**config.mk**
```make
export PLATFORM = asap7
export DESIGN_NAME = shift_exu
export DESIGN_NICKNAME = d
export VERILOG_FILES = /design/src/rtl/shift_exu_pkg.sv /design/src/rtl/shift_exu_buck_shift.sv /design/src/rtl/shift_exu.sv
export SDC_FILE = /design/constraint.sdc
export NUM_CORES = 1
export LEC_CHECK = 0
export BUFFER_PORTS_ARGS = -buffer_cell BUFx3_ASAP7_75t_R
export CAP_MARGIN = 30
export CORE_UTILIZATION = 30
export CORNER = TC
export DETAILED_ROUTE_END_ITERATION = 16
export GPL_ROUTABILITY_DRIVEN = 0
export PLACE_DENSITY_LB_ADDON = 0.2
export SKIP_LAST_GASP = 1
export SLEW_MARGIN = 20
export SYNTH_ARGS = -nofsm -noshare
export SYNTH_HDL_FRONTEND = slang
export SYNTH_SLANG_ARGS = --single-unit
```
**constraint.sdc**
```tcl
# times in ps, capacitances in fF
create_clock -name clk -period 520 [get_ports clk]
set_input_delay 130 -clock clk [delete_from_list [all_inputs] [get_ports clk]]
set_output_delay 130 -clock clk [all_outputs]
set_load 10 [all_outputs]
```
**src/rtl/shift_exu_pkg.sv**
```systemverilog
// Shared definitions for the execute-stage shift unit.
// Holds the 3-bit op-code constants, the FSM state type and a rotate-decode helper.
package shift_exu_pkg;

  localparam logic [2:0] SHIFT_OP_SLL = 3'd0;
  localparam logic [2:0] SHIFT_OP_SRL = 3'd1;
  localparam logic [2:0] SHIFT_OP_SRA = 3'd2;
  localparam logic [2:0] SHIFT_OP_ROL = 3'd3;
  localparam logic [2:0] SHIFT_OP_ROR = 3'd4;

  localparam int unsigned SHIFT_WORD_LEN = 32;

  typedef enum logic {
    SHIFT_ST_IDLE = 1'b0,
    SHIFT_ST_ROT  = 1'b1
  } shift_state_e;

  function automatic logic shift_is_rotate(input logic [2:0] op);
    return (op == SHIFT_OP_ROL) || (op == SHIFT_OP_ROR);
  endfunction

endpackage

```
**src/rtl/shift_exu_buck_shift.sv**
```systemverilog
// buck_shift: combinational barrel shifter shared by every pass of the shift unit.
// Ports:
//   data_i   - value to shift
//   shamt_i  - shift amount
//   left_i   - 1: shift left, 0: shift right
//   arith_i  - right shifts replicate the sign bit when set
//   data_o   - shifted value
module buck_shift #(
  parameter int unsigned DATA_LEN  = 64,
  parameter int unsigned SHAMT_LEN = 6
) (
  input  logic [DATA_LEN-1:0]  data_i,
  input  logic [SHAMT_LEN-1:0] shamt_i,
  input  logic                 left_i,
  input  logic                 arith_i,
  output logic [DATA_LEN-1:0]  data_o
);

  always_comb begin
    data_o = '0;
    if (left_i) begin
      data_o = data_i << shamt_i;
    end else if (arith_i) begin
      data_o = $unsigned($signed(data_i) >>> shamt_i);
    end else begin
      data_o = data_i >> shamt_i;
    end
  end

endmodule

```
**src/rtl/shift_exu.sv**
```systemverilog
// shift_exu: RV64 execute-stage shift/rotate unit.
// Single-pass ops (shifts, word rotates, reserved) produce a result one cycle after
// accept; 64-bit rotates take a second pass through the same shifter (state ROT).
// Ports:
//   clk, rst_n (sync, active-low), flush (kills pending and in-flight results)
//   in_valid/in_ready/in_op/in_word/in_src1/in_shamt/in_rd - issue handshake
//   out_valid/out_ready/out_data/out_rd                    - registered writeback result
module shift_exu
  import shift_exu_pkg::*;
#(
  parameter int unsigned DATA_LEN  = 64,
  parameter int unsigned SHAMT_LEN = 6
) (
  input  logic                 clk,
  input  logic                 rst_n,
  input  logic                 flush,
  input  logic                 in_valid,
  output logic                 in_ready,
  input  logic [2:0]           in_op,
  input  logic                 in_word,
  input  logic [DATA_LEN-1:0]  in_src1,
  input  logic [SHAMT_LEN-1:0] in_shamt,
  input  logic [4:0]           in_rd,
  output logic                 out_valid,
  input  logic                 out_ready,
  output logic [DATA_LEN-1:0]  out_data,
  output logic [4:0]           out_rd
);

  localparam int unsigned WL = SHIFT_WORD_LEN;

  shift_state_e         state_q, state_d;
  logic                 out_valid_q, out_valid_d;
  logic [DATA_LEN-1:0]  out_data_q, out_data_d;
  logic [4:0]           out_rd_q, out_rd_d;
  logic [DATA_LEN-1:0]  rot_part_q, rot_part_d;
  logic [DATA_LEN-1:0]  rot_src_q, rot_src_d;
  logic [SHAMT_LEN-1:0] rot_shamt_q, rot_shamt_d;
  logic                 rot_left_q, rot_left_d;
  logic [4:0]           rot_rd_q, rot_rd_d;

  logic                 accept;
  logic                 rot64;
  logic [WL-1:0]        src_w;
  logic [SHAMT_LEN-1:0] shamt_w;
  logic [DATA_LEN-1:0]  sh_data, sh_res, single_res;
  logic [SHAMT_LEN-1:0] sh_amt;
  logic                 sh_left, sh_arith;

  assign in_ready = rst_n && !flush && (state_q == SHIFT_ST_IDLE) && (!out_valid_q || out_ready);
  assign accept   = in_valid && in_ready;
  assign rot64    = shift_is_rotate(in_op) && !in_word;
  assign src_w    = in_src1[WL-1:0];
  assign shamt_w  = {{(SHAMT_LEN-5){1'b0}}, in_shamt[4:0]};

  // Shifter operand mux: the incoming op in IDLE, the latched rotate in ROT.
  always_comb begin
    sh_data  = in_src1;
    sh_amt   = in_shamt;
    sh_left  = (in_op == SHIFT_OP_SLL) || (in_op == SHIFT_OP_ROL);
    sh_arith = (in_op == SHIFT_OP_SRA);
    if (state_q == SHIFT_ST_ROT) begin
      // Second half of the rotate: opposite direction by (DATA_LEN - n) mod DATA_LEN.
      sh_data  = rot_src_q;
      sh_amt   = '0 - rot_shamt_q;
      sh_left  = !rot_left_q;
      sh_arith = 1'b0;
    end else if (in_word) begin
      sh_amt = shamt_w;
      case (in_op)
        SHIFT_OP_SRL: sh_data = {{(DATA_LEN-WL){1'b0}}, src_w};
        SHIFT_OP_SRA: sh_data = {{(DATA_LEN-WL){src_w[WL-1]}}, src_w};
        // Doubled word: the rotated value lands in the low (ROR) or high (ROL) half.
        SHIFT_OP_ROL,
        SHIFT_OP_ROR: sh_data = {{(DATA_LEN-2*WL){1'b0}}, src_w, src_w};
        default:      sh_data = in_src1;
      endcase
    end
  end

  buck_shift #(
    .DATA_LEN (DATA_LEN),
    .SHAMT_LEN(SHAMT_LEN)
  ) u_buck_shift (
    .data_i (sh_data),
    .shamt_i(sh_amt),
    .left_i (sh_left),
    .arith_i(sh_arith),
    .data_o (sh_res)
  );

  always_comb begin
    single_res = sh_res;
    if (in_op > SHIFT_OP_ROR) begin
      single_res = '0;
    end else if (in_word) begin
      if (in_op == SHIFT_OP_ROL) begin
        single_res = {{(DATA_LEN-WL){sh_res[2*WL-1]}}, sh_res[2*WL-1:WL]};
      end else begin
        single_res = {{(DATA_LEN-WL){sh_res[WL-1]}}, sh_res[WL-1:0]};
      end
    end
  end

  always_comb begin
    state_d     = state_q;
    out_valid_d = out_valid_q;
    out_data_d  = out_data_q;
    out_rd_d    = out_rd_q;
    rot_part_d  = rot_part_q;
    rot_src_d   = rot_src_q;
    rot_shamt_d = rot_shamt_q;
    rot_left_d  = rot_left_q;
    rot_rd_d    = rot_rd_q;
    if (flush) begin
      state_d     = SHIFT_ST_IDLE;
      out_valid_d = 1'b0;
      rot_part_d  = '0;
      rot_src_d   = '0;
      rot_shamt_d = '0;
      rot_left_d  = 1'b0;
      rot_rd_d    = '0;
    end else if (state_q == SHIFT_ST_ROT) begin
      // Output register is free here: entering ROT required it to drain.
      state_d     = SHIFT_ST_IDLE;
      out_valid_d = 1'b1;
      out_data_d  = sh_res | rot_part_q;
      out_rd_d    = rot_rd_q;
    end else begin
      if (out_valid_q && out_ready) begin
        out_valid_d = 1'b0;
      end
      if (accept) begin
        if (rot64) begin
          state_d     = SHIFT_ST_ROT;
          rot_part_d  = sh_res;
          rot_src_d   = in_src1;
          rot_shamt_d = in_shamt;
          rot_left_d  = (in_op == SHIFT_OP_ROL);
          rot_rd_d    = in_rd;
        end else begin
          out_valid_d = 1'b1;
          out_data_d  = single_res;
          out_rd_d    = in_rd;
        end
      end
    end
  end

  always_ff @(posedge clk) begin
    if (!rst_n) begin
      state_q     <= SHIFT_ST_IDLE;
      out_valid_q <= 1'b0;
      out_data_q  <= '0;
      out_rd_q    <= '0;
      rot_part_q  <= '0;
      rot_src_q   <= '0;
      rot_shamt_q <= '0;
      rot_left_q  <= 1'b0;
      rot_rd_q    <= '0;
    end else begin
      state_q     <= state_d;
      out_valid_q <= out_valid_d;
      out_data_q  <= out_data_d;
      out_rd_q    <= out_rd_d;
      rot_part_q  <= rot_part_d;
      rot_src_q   <= rot_src_d;
      rot_shamt_q <= rot_shamt_d;
      rot_left_q  <= rot_left_d;
      rot_rd_q    <= rot_rd_d;
    end
  end

  assign out_valid = out_valid_q;
  assign out_data  = out_data_q;
  assign out_rd    = out_rd_q;

endmodule

```
==> summary.txt, run 1 <==
Logic synthesis
  • Post-synthesis sequential area ratio: 0.170
  • Mapped cell area: approximately 360 um2
  • Most used DFF post-synth: DFFHQNx1
  • Syn_area_per_cell: 0.113 um2
  • Post-synth cell types: 49
  • Post-synth ARST share: 0
  • Yosys warns: 1
  • Number of synthesized register bits: 211
  • Synthesized instance count: 3203
  • Post-synth net total: ~3300

Final layout
  • Most frequent cells in the layout: 763 x BUFx3, 374 x AO21x1, 286 x OA211x2, 244 x OA21x2, 210 x DFFHQNx1
  • Fin nets: roughly 4000
  • Final Core Density: 0.382
  • Layout area overhead: 26.4%
  • Share of cells above drive strength 1: 0.547
  • Most common cell after layout, fill and taps aside: BUFx3
  • Diode count: 0

Route
  • Drt pass-1 iters: 6
  • Vias: ~40000
  • Routed WL: 17400 um
  • Length of routed M4 wiring: 2340 um
  • Drc violations: 0
  • Routed wl M3: a little over 8000 um
  • Via-per-instance ratio: ~9.5
  • Initial detailed-routing violation count: 1283
  • Routed len/inst: 4.14 um
  • WL M2: a little over 6000 um
  • Routed Antenna Nets: 0

Timing
  • Slew HR: 0.501
  • RSZ-0062 raised after global routing: true
  • Fin. Hold Viols: 0
  • Period utilisation layout: 1.10
  • Setup_tns: -3064 ps
  • Worst setup margin: -52.1 ps
  • Tightest Pin Transition: ~160 ps
  • Max-slew violation count: 0
  • Final Skew: 12.2 ps
  • Highest clock rate: 1750 MHz
  • Final-report setup violation count: between 100 and 150
  • Min cycle time layout: 572 ps

Setup path
  • Crit Path Class: flop to flop
  • R2R Path Start: state_q
  • Worst reg2reg setup slack: -52 ps
  • R2R cell count: 15
  • Worst Setup End Kind: flop
  • CP required: ~590 ps
  • CP arrival: 645 ps
  • Critical R2R Capture: out_data[39]
  • CP max FO: 8
  • Startpoint Class: flop

Clock tree
  • Clock insertion delay at the later pin of the skew report: a little over 90 ps
  • CTS Root Cell: BUFx8
  • Hold Buf Count CTS: 0
  • Htree depth: 1
  • CTS Buffer Depth: 3
  • Clock-pin slew on the worst setup and hold paths: 16 ps
  • Clock tree sinks: about 210
  • TritonCTS Buffers: 16
  • CTS tree: done

Power
  • Worst VDD drop: ~0.0023 V
  • P_leak: about 0.48 uW
  • Power Density: about 4600 nW/um2

GRT
  • Total track usage: 0.146
  • First-pass GRT wire length: ~23000 um
  • Largest net degree at the start of global routing: 62
  • Vias in the first global route: around 32000
  • Final global-route overflow total: 0

Outcome
  • Failing checks: setup timing
  • Status: finished, violations left

Floorplanning
  • Initial core utilization: 0.302
  • Die Height: ~37 um
  • Die area: around 1400 um2
  • Die X-Extent: about 37 um
  • Site Rows: approximately 130
  • I/O pin cnt: ~160
  • Core area: between 1000 and 1500 um2

Worst hold path
  • Hold Path Class: flop to flop
  • WHS Path Cells: 1
  • Hold Crit Endpoint: rot_part_q[13]
  • Worst Hold Launch: rot_part_q[13]

Placed design
  • Placed wire-length estimate: 14000 um
  • Port bufs: roughly 150

Flow run
  • Max-cap viol count: 0
==> how the worst max path moves through the flow <==
stage                  start      endpoint  slack [ps]  cells after the start
global route         state_q  out_data[39]         -55                     17
CTS                  state_q  out_data[42]         -39                     17
finish               state_q  out_data[39]         -52                     15
floorplan           in_op[1]  out_data[20]         -46                     16
detailed placement  in_op[1]  out_data[35]        -103                     16
global placement    in_op[1]  out_data[35]        -100                     16
==> per-stage QoR <==
step / instances / power [uW] / area (um2) / setup slack [ps] / hold WS (ps)
after global placement: 4084 / 1540 / 435 / -100 / 57.8
final: 4203 / 2090 / 459 / -52.1 / 58.3
after CTS: 4166 / 2060 / 452 / -39.4 / 53.9
after floorplan: 3203 / 1190 / 365 / -46.0 / 55.6
after global routing: 4203 / 2130 / 459 / -54.8 / 56.6
after detailed placement: 4084 / 1540 / 435 / -103 / 57.8
==> synthesized netlist by cell type, drive strengths merged (38+ instances only) <==
cell,number,area [um2]
AO21,405,35.5
BUF,326,25.2
OA211,286,33.4
OA21,244,24.9
DFFHQN,211,61.5
NAND2,210,18.4
OR3,184,16.1
INV,181,7.96
AND3,176,15.4
AND2,167,15.0
OR2,98,8.57
AO32,76,8.86
AO221,74,10.8
OA33,72,10.5
AND4,71,7.26
AOI21,58,6.77
OAI21,48,5.60
NOR2,41,3.59
AO31,39,9.10
OR4,38,3.88
==> per-layer routing <==
metal,vias to the layer above,GRT usage
M5,37,0.0342
M6,2,0.00260
M1,13588,-
M2,22197,0.333
M7,-,0
M4,445,0.0513
M3,3631,0.289
==> flip-flops by register name, summed over array words and instances, names as in the netlist <==
name and cells:
rot_rd_q 5, state_q 1, rot_left_q 1, rot_shamt_q 6, out_rd 5, out_data 64, rot_src_q 64, out_valid 1
rot_part_q 64
==> cell type report <==
cell class / count / area (um2)
inverter: 181 / 8.11
fill: 6210 / 741
clock inverter: 3 / 1.02
tap: 321 / 9.36
sequential: 211 / 61.6
timing repair buffer: 976 / 99.1
clock buffer: 25 / 7.13
multi-input combinational: 2486 / 272
==> worst max-delay path: stages (launching register included) <==
cell and delay [ps]:
DFFHQNx3 79, BUFx6f 28, INVx8 12, AO31x2 52, BUFx6f 33, OA22x2 33
AOI21x1 16, OR4x1 43, AO32x1 42, OA33x2 50, NAND2x2 19, OA211x2 38
BUFx6f 23, BUFx6f 20, AND2x4 20, OA31x2 24
==> kinds of logic (layout without fill, tap and decap cells) <==
kind of cell,Yosys count,count (layout),share of synthesized area
AOI/OAI and AO/OA,1456,1456,0.478
xor gates and xnor gates,7,7,0.00314
and+or+nand+nor,1022,1023,0.258
DFF,211,211,0.170
buffers and inverters,507,1185,0.0914
==> what timing repair did <==
item / in CTS / in global routing
cloned: 5 / 5
endpoints found under the hold margin: 0 / 0
pin swaps: 65 / 102
setup endpoints to repair: 123 / 120
setup buffers: 50 / 35
resized for setup: 101 / 76
==> power breakdown <==
part,internal [uW],switching [uW]
clock network,297,205
logic,517,568
registers,500,7.10
total,1310,780
(Power assumes the default switching activity.)
==> run 2: changes to the inputs <==
--- a/config.mk
+++ b/config.mk
@@ -16,4 +16,6 @@
 export SLEW_MARGIN = 20
 export SYNTH_ARGS = -nofsm -noshare
 export SYNTH_HDL_FRONTEND = slang
+export SYNTH_HIERARCHICAL = 1
+export SYNTH_MINIMUM_KEEP_SIZE = 0
 export SYNTH_SLANG_ARGS = --single-unit
==> run 2 against run 1 <==
Compared with the run above:
- the run still ends with setup timing unresolved
- clock skew is 0.18 ps higher
- sequential power hardly changed
- die area is 4.4% lower
- routed wire length is 22% lower
- hold slack better by 7.0 ps
- combinational power is 6% lower
==> summary.txt, run 2 <==
GRT
  • First-pass GRT wire length: 18900 um
  • Largest net degree at the start of global routing: 67
  • Vias in the first global route: roughly 28000
  • Final global-route overflow total: 0
  • Total track usage: 0.120

Worst hold path
  • Hold Path Class: flop to flop
  • Worst Hold Launch: out_data[7]

Logic synthesis
  • Post-synthesis sequential area ratio: 0.178
  • Number of synthesized register bits: approximately 210
  • Mapped cell area: approximately 350 um2
  • Synthesized instance count: 3019
  • Most used DFF post-synth: DFFHQNx1
  • Yosys top cell by area: DFFHQNx1
  • Yosys warns: 33
  • Top-count cell post-synth: OA211x2
  • Syn_area_per_cell: about 0.11 um2
  • Top cells by area, synth: DFFHQNx1 18%, OA211x2 16%, NAND2x1 8.9%
  • Post-synth top area share: 0.178
  • Post-synth net total: about 3100
  • Post-synth cell types: 46
  • Post-synth ARST share: 0
  • Most frequent cells after synthesis: 467 x OA211x2, 352 x NAND2x1, 256 x BUFx2

Setup path
  • R2R Path Start: state_q
  • Startpoint Class: primary input
  • Worst reg2reg setup slack: -76 ps
  • Crit Path Class: primary input to flop
  • Crit. Startpoint: in_op[1]
  • Worst Setup End Kind: flop
  • CP required: roughly 600 ps
  • CP arrival: 682 ps
  • CP max FO: 13

Route
  • Drt pass-1 iters: 5
  • Routed Antenna Nets: 0
  • Via-per-instance ratio: 8.92
  • Routed WL: between 10000 and 15000 um
  • Vias: between 30000 and 40000
  • Drc violations: 0
  • Routed len/inst: around 3.6 um
  • Initial detailed-routing violation count: between 1000 and 1500

Clock tree
  • Hold Buf Count CTS: 0
  • CTS Root Cell: BUFx8
  • Clock tree sinks: 211
  • Clock insertion delay at the later pin of the skew report: approximately 90 ps
  • Clock-pin slew on the worst setup and hold paths: ~16 ps
  • CTS Buffer Depth: 3
  • Htree depth: 1
  • CTS tree: done
  • TritonCTS Buffers: 14

Placed design
  • Port bufs: approximately 150
  • Cells after DPL: about 3700
  • Placed wire-length estimate: 10800 um

Final layout
  • Share of cells above drive strength 1: 0.520
  • Diode count: 0
  • Area of the multi-input gates: 249 um2
  • Fill cells: a little under 6000
  • Fin nets: roughly 3600
  • Sequential standard cell area: just over 60 um2
  • Layout area overhead: 20.7%
  • Final Non-Filler Cells: around 3800
  • Most common cell after layout, fill and taps aside: BUFx3
  • Most frequent cells in the layout: 651 x BUFx3, 467 x OA211x2, 343 x NAND2x1, 255 x OA21x2, 210 x DFFHQNx1

Outcome
  • Status: finished, violations left
  • Failing checks: setup timing

Floorplanning
  • I/O pin cnt: 155
  • Die X-Extent: about 36 um
  • Die Height: about 36 um
  • Core area: roughly 1100 um2
  • Initial core utilization: 0.302
  • Die area: ~1300 um2
  • Site Rows: around 130

Timing
  • Max-slew violation count: 0
  • Hold slack: 65.3 ps
  • Worst setup margin: -86.6 ps
  • Setup_tns: -5348 ps
  • Min cycle time layout: ~600 ps
  • Final-report setup violation count: roughly 120
  • RSZ-0062 raised after global routing: true
  • Slew HR: 0.323
  • Tightest Pin Transition: 217 ps
  • Fin. Hold Viols: 0
  • Period utilisation layout: 1.17
  • Final Skew: roughly 12 ps
  • Highest clock rate: about 1600 MHz

Power
  • Power Density: ~4600 nW/um2
  • Worst VDD drop: around 0.0021 V
  • P_leak: around 0.40 uW

Flow run
  • Max-cap viol count: 0
## run 2: cell count changes after synthesis, sizes merged, moves of 38 or more
cell    previous run  this run
AND2             167        65
OA211            286       467
INV              181       221
AND3             176        84
AO32              76        24
AOI211            24        64
AO31              39         1
NAND2            210       352
OR2               98        41
AO21             405       205
OA33              72         3
AND4              71         6
OAI21             48        93
## run 2: area by class of cell
| class | count | share of cell area |
|---|---|---|
| Timing Repair inverter | 1 | 0.000140 |
| Multi-Input combinational cell | 2257 | 0.596 |
| Clock inverter | 2 | 0.000349 |
| Timing Repair Buffer | 807 | 0.197 |
| Tap cell | 313 | 0.0219 |
| Inverter | 221 | 0.0244 |
| Sequential cell | 211 | 0.147 |
| Clock buffer | 22 | 0.0125 |
## run 2: path summary, 6_finish.rpt
kind / end / depth (start not counted)
setup / recovery: out_data[47] / 22
setup reg to reg: out_data[47] / 17
hold reg to reg: out_data[7] / 2
hold / removal: out_data[7] / 2
## run 2: critical path: stages
cell and delay [ps]:
BUFx12f 13, BUFx12f 19, INVx4 7, OAI21x1 12, AOI21x1 17, BUFx6f 24, BUFx12f 30, AOI211x1 17
OAI22x1 18, NAND2x1 27, OA21x2 32, AO32x1 30, OR3x1 21, OAI21x1 17, AO221x1 37, AO22x2 32
AND2x2 21, OA31x2 38, BUFx6f 27, AO221x1 33, AO21x1 21, OA211x2 31
## run 2: repair_timing
action,CTS,global route
gates resized for setup,106,33
pin swaps,137,83
setup buffers,33,23
endpoints found under the setup margin,112,120
cloned,7,4
## run 2: where the power goes
part	internal, uW	total (uW)	leakage [uW]	switching (uW)
registers	497	505	0.0465	8.46
logic	495	1020	0.343	527
clock network	208	389	0.00810	181
## run 2: kinds of logic (layout without fill, tap and decap cells)
group	after synthesis	after routing	share of synthesized area
buffers and inverters	552	1053	0.108
AND/OR/NAND/NOR	861	862	0.224
XOR/XNOR	5	5	0.00232
flip-flops	211	211	0.178
AO/OA/AOI/OAI	1390	1390	0.487
## run 2: per-layer routing
layer / vias up / wire, um / track usage
M7: - / 2 / 0.000213
M1: 12280 / - / -
M5: 4 / 376 / 0.0213
M3: 2575 / 6420 / 0.238
M2: 19117 / 5340 / 0.288
M6: 2 / 1 / 0
M4: 217 / 1490 / 0.0336
## run 2: per-stage QoR
stage	setup WS [ps]	util	instance area [um2]	power, uW
6_report	-86.6	0.365	417	1920
5_1_grt	-94.2	0.365	417	1960
4_1_cts	-68.4	0.362	414	1900
3_5_place_dp	-169	0.349	400	1490
3_3_place_gp	-169	0.349	400	1490
2_1_floorplan	-128	-	348	1190
==> run 3: changes to the inputs <==
--- a/config.mk
+++ b/config.mk
@@ -12,7 +12,6 @@
 export DETAILED_ROUTE_END_ITERATION = 16
 export GPL_ROUTABILITY_DRIVEN = 0
 export PLACE_DENSITY_LB_ADDON = 0.2
-export SKIP_LAST_GASP = 1
 export SLEW_MARGIN = 20
 export SYNTH_ARGS = -nofsm -noshare
 export SYNTH_HDL_FRONTEND = slang
==> run 3 against run 2 <==
Compared with the run above:
- the flow still finishes with violations (setup timing)
- final cell count barely moved
- total power barely moved
- sequential power barely moved
- clock power barely moved
- register-to-register slack barely moved
- critical path depth did not move
- flip-flop and latch count did not move
- setup slack improved by 0.61 ps
- hold slack barely moved
- critical path type unchanged
- critical endpoint unchanged
- largest cell class unchanged
==> summary.txt, run 3 (synthesis results as in run 2) <==
Outcome
  • Status: finished, violations left
  • Failing checks: setup timing

Flow run
  • Max-cap viol count: 0

GRT
  • First-pass GRT wire length: about 19000 um
  • Vias in the first global route: 28193
  • Final global-route overflow total: 0
  • Total track usage: 0.120
  • Largest net degree at the start of global routing: 67

Setup path
  • CP arrival: around 680 ps
  • Worst Setup End Kind: flop
  • CP required: 596 ps
  • R2R Path Start: state_q
  • Crit. Startpoint: in_op[1]
  • Crit Path Class: primary input to flop
  • CP max FO: 13
  • Startpoint Class: primary input

Route
  • Routed wl M3: approximately 6400 um
  • Via-per-instance ratio: between 8 and 9
  • Routed len/inst: about 3.6 um
  • Routed WL: between 10000 and 15000 um
  • Initial detailed-routing violation count: between 1000 and 1500
  • Length of routed M4 wiring: 1420 um
  • Drc violations: 0
  • Vias: ~34000
  • WL M2: about 5400 um
  • Drt pass-1 iters: 5
  • Routed Antenna Nets: 0

Timing
  • RSZ-0062 raised after global routing: true
  • Highest clock rate: 1650 MHz
  • Tightest Pin Transition: ~220 ps
  • Final Skew: 12.0 ps
  • Hold slack: about 65 ps
  • Fin. Hold Viols: 0
  • Max-slew violation count: 0
  • Final-report setup violation count: between 100 and 150
  • Min cycle time layout: just over 600 ps
  • Worst setup margin: -86.0 ps
  • Slew HR: 0.309
  • Period utilisation layout: 1.17

Worst hold path
  • Worst Hold Launch: out_data[7]
  • Hold Path Class: flop to flop

Final layout
  • Most common cell after layout, fill and taps aside: BUFx3
  • Final Cell Area: roughly 420 um2
  • Fin nets: approximately 3600
  • Fill cells: ~5800
  • Diode count: 0
  • Share of cells above drive strength 1: 0.520
  • Most frequent cells in the layout: 648 x BUFx3, 467 x OA211x2, 341 x NAND2x1, 255 x OA21x2, 210 x DFFHQNx1
  • Layout area overhead: 20.8%
  • Final Non-Filler Cells: approximately 3800
  • Final Core Density: 0.365

Floorplanning
  • Die Height: ~36 um
  • Initial core utilization: 0.302
  • Die X-Extent: approximately 36 um
  • Core area: between 1000 and 1500 um2
  • I/O pin cnt: about 160
  • Die area: 1290 um2
  • Site Rows: roughly 130

Clock tree
  • CTS tree: done
  • TritonCTS Buffers: 14
  • CTS Buffer Depth: 3
  • Clock insertion delay at the later pin of the skew report: 90 ps
  • CTS Root Cell: BUFx8
  • Htree depth: 1
  • Clock-pin slew on the worst setup and hold paths: between 15 and 20 ps
  • Clock tree sinks: about 210

Power
  • Power Density: ~4600 nW/um2
  • Worst VDD drop: roughly 0.0021 V
  • P_leak: 0.398 uW

Placed design
  • Placed wire-length estimate: between 10000 and 15000 um
  • Cells after DPL: between 3000 and 4000
  • Post-DP Area: between 300 and 400 um2
  • Dpl ws: -169 ps
  • Port bufs: approximately 150
[run 3: changes by cell type in the layout (fill, tap and decap cells not counted)]
cell     delta
AO21x1      -1
BUFx4f      +1
NAND2x2     +2
BUFx12f     +1
AO21x2      +1
NAND2x1     -2
BUFx3       -3
[run 3: what timing repair did]
| action | in CTS | in global routing |
|---|---|---|
| pin swaps | 144 | 90 |
| cloned | 7 | 4 |
| setup endpoints to repair | 112 | 120 |
| setup buffers | 33 | 22 |
| hold buffers | 0 | 0 |
| resized for setup | 109 | 36 |
[run 3: worst paths after layout]
check | end | slack, ps | cells after the start
min reg2reg | out_data[7] | 65 | 2
min | out_data[7] | 65 | 2
max | out_data[47] | -86 | 22
max reg2reg | out_data[47] | -75 | 17
[run 3: cell type report]
class / instances / area, um2 / share of cell area
inverter: 221 / 10.2 / 0.0244
multi-input combinational: 2257 / 249 / 0.596
sequential: 211 / 61.6 / 0.147
clock inverter: 2 / 0.146 / 0.000349
timing repair inverter: 1 / 0.0583 / 0.000140
tap: 313 / 9.13 / 0.0219
timing repair buffer: 806 / 82.5 / 0.198
clock buffer: 22 / 5.23 / 0.0125
[run 3: through the flow]
stage | setup TNS, ps | total power, uW
floorplan | -8354 | 1190
global placement | -16587 | 1490
detailed placement | -16737 | 1490
CTS | -3701 | 1900
global route | -6124 | 1960
finish | -5304 | 1920
[run 3: metal layers]
metal  vias up  part of all wire  global-route usage
M1       12278                 -                   -
M2       19034              0.40               0.288
M3        2494              0.47               0.238
M4         224              0.10              0.0336
M5           4             0.028              0.0212
M6           4                 0                   0
M7           -           0.00044            0.000213
[run 3: critical path, stage by stage]
cell      delay, ps
BUFx12f          13
BUFx12f          19
INVx4             7
OAI21x1          12
AOI21x1          16
BUFx6f           24
BUFx12f          30
AOI211x1         18
OAI22x1          18
NAND2x1          30
OA21x2           32
AO22x1           27
OR3x1            22
OAI21x1          17
AO221x1          37
AO22x2           31
AND2x2           21
OA31x2           38
BUFx6f           27
AO221x1          32
AO21x1           21
OA211x2          31
[run 3: power breakdown]
group	internal (uW)	switching, uW
registers	497	8.47
logic	495	528
clock network	208	180
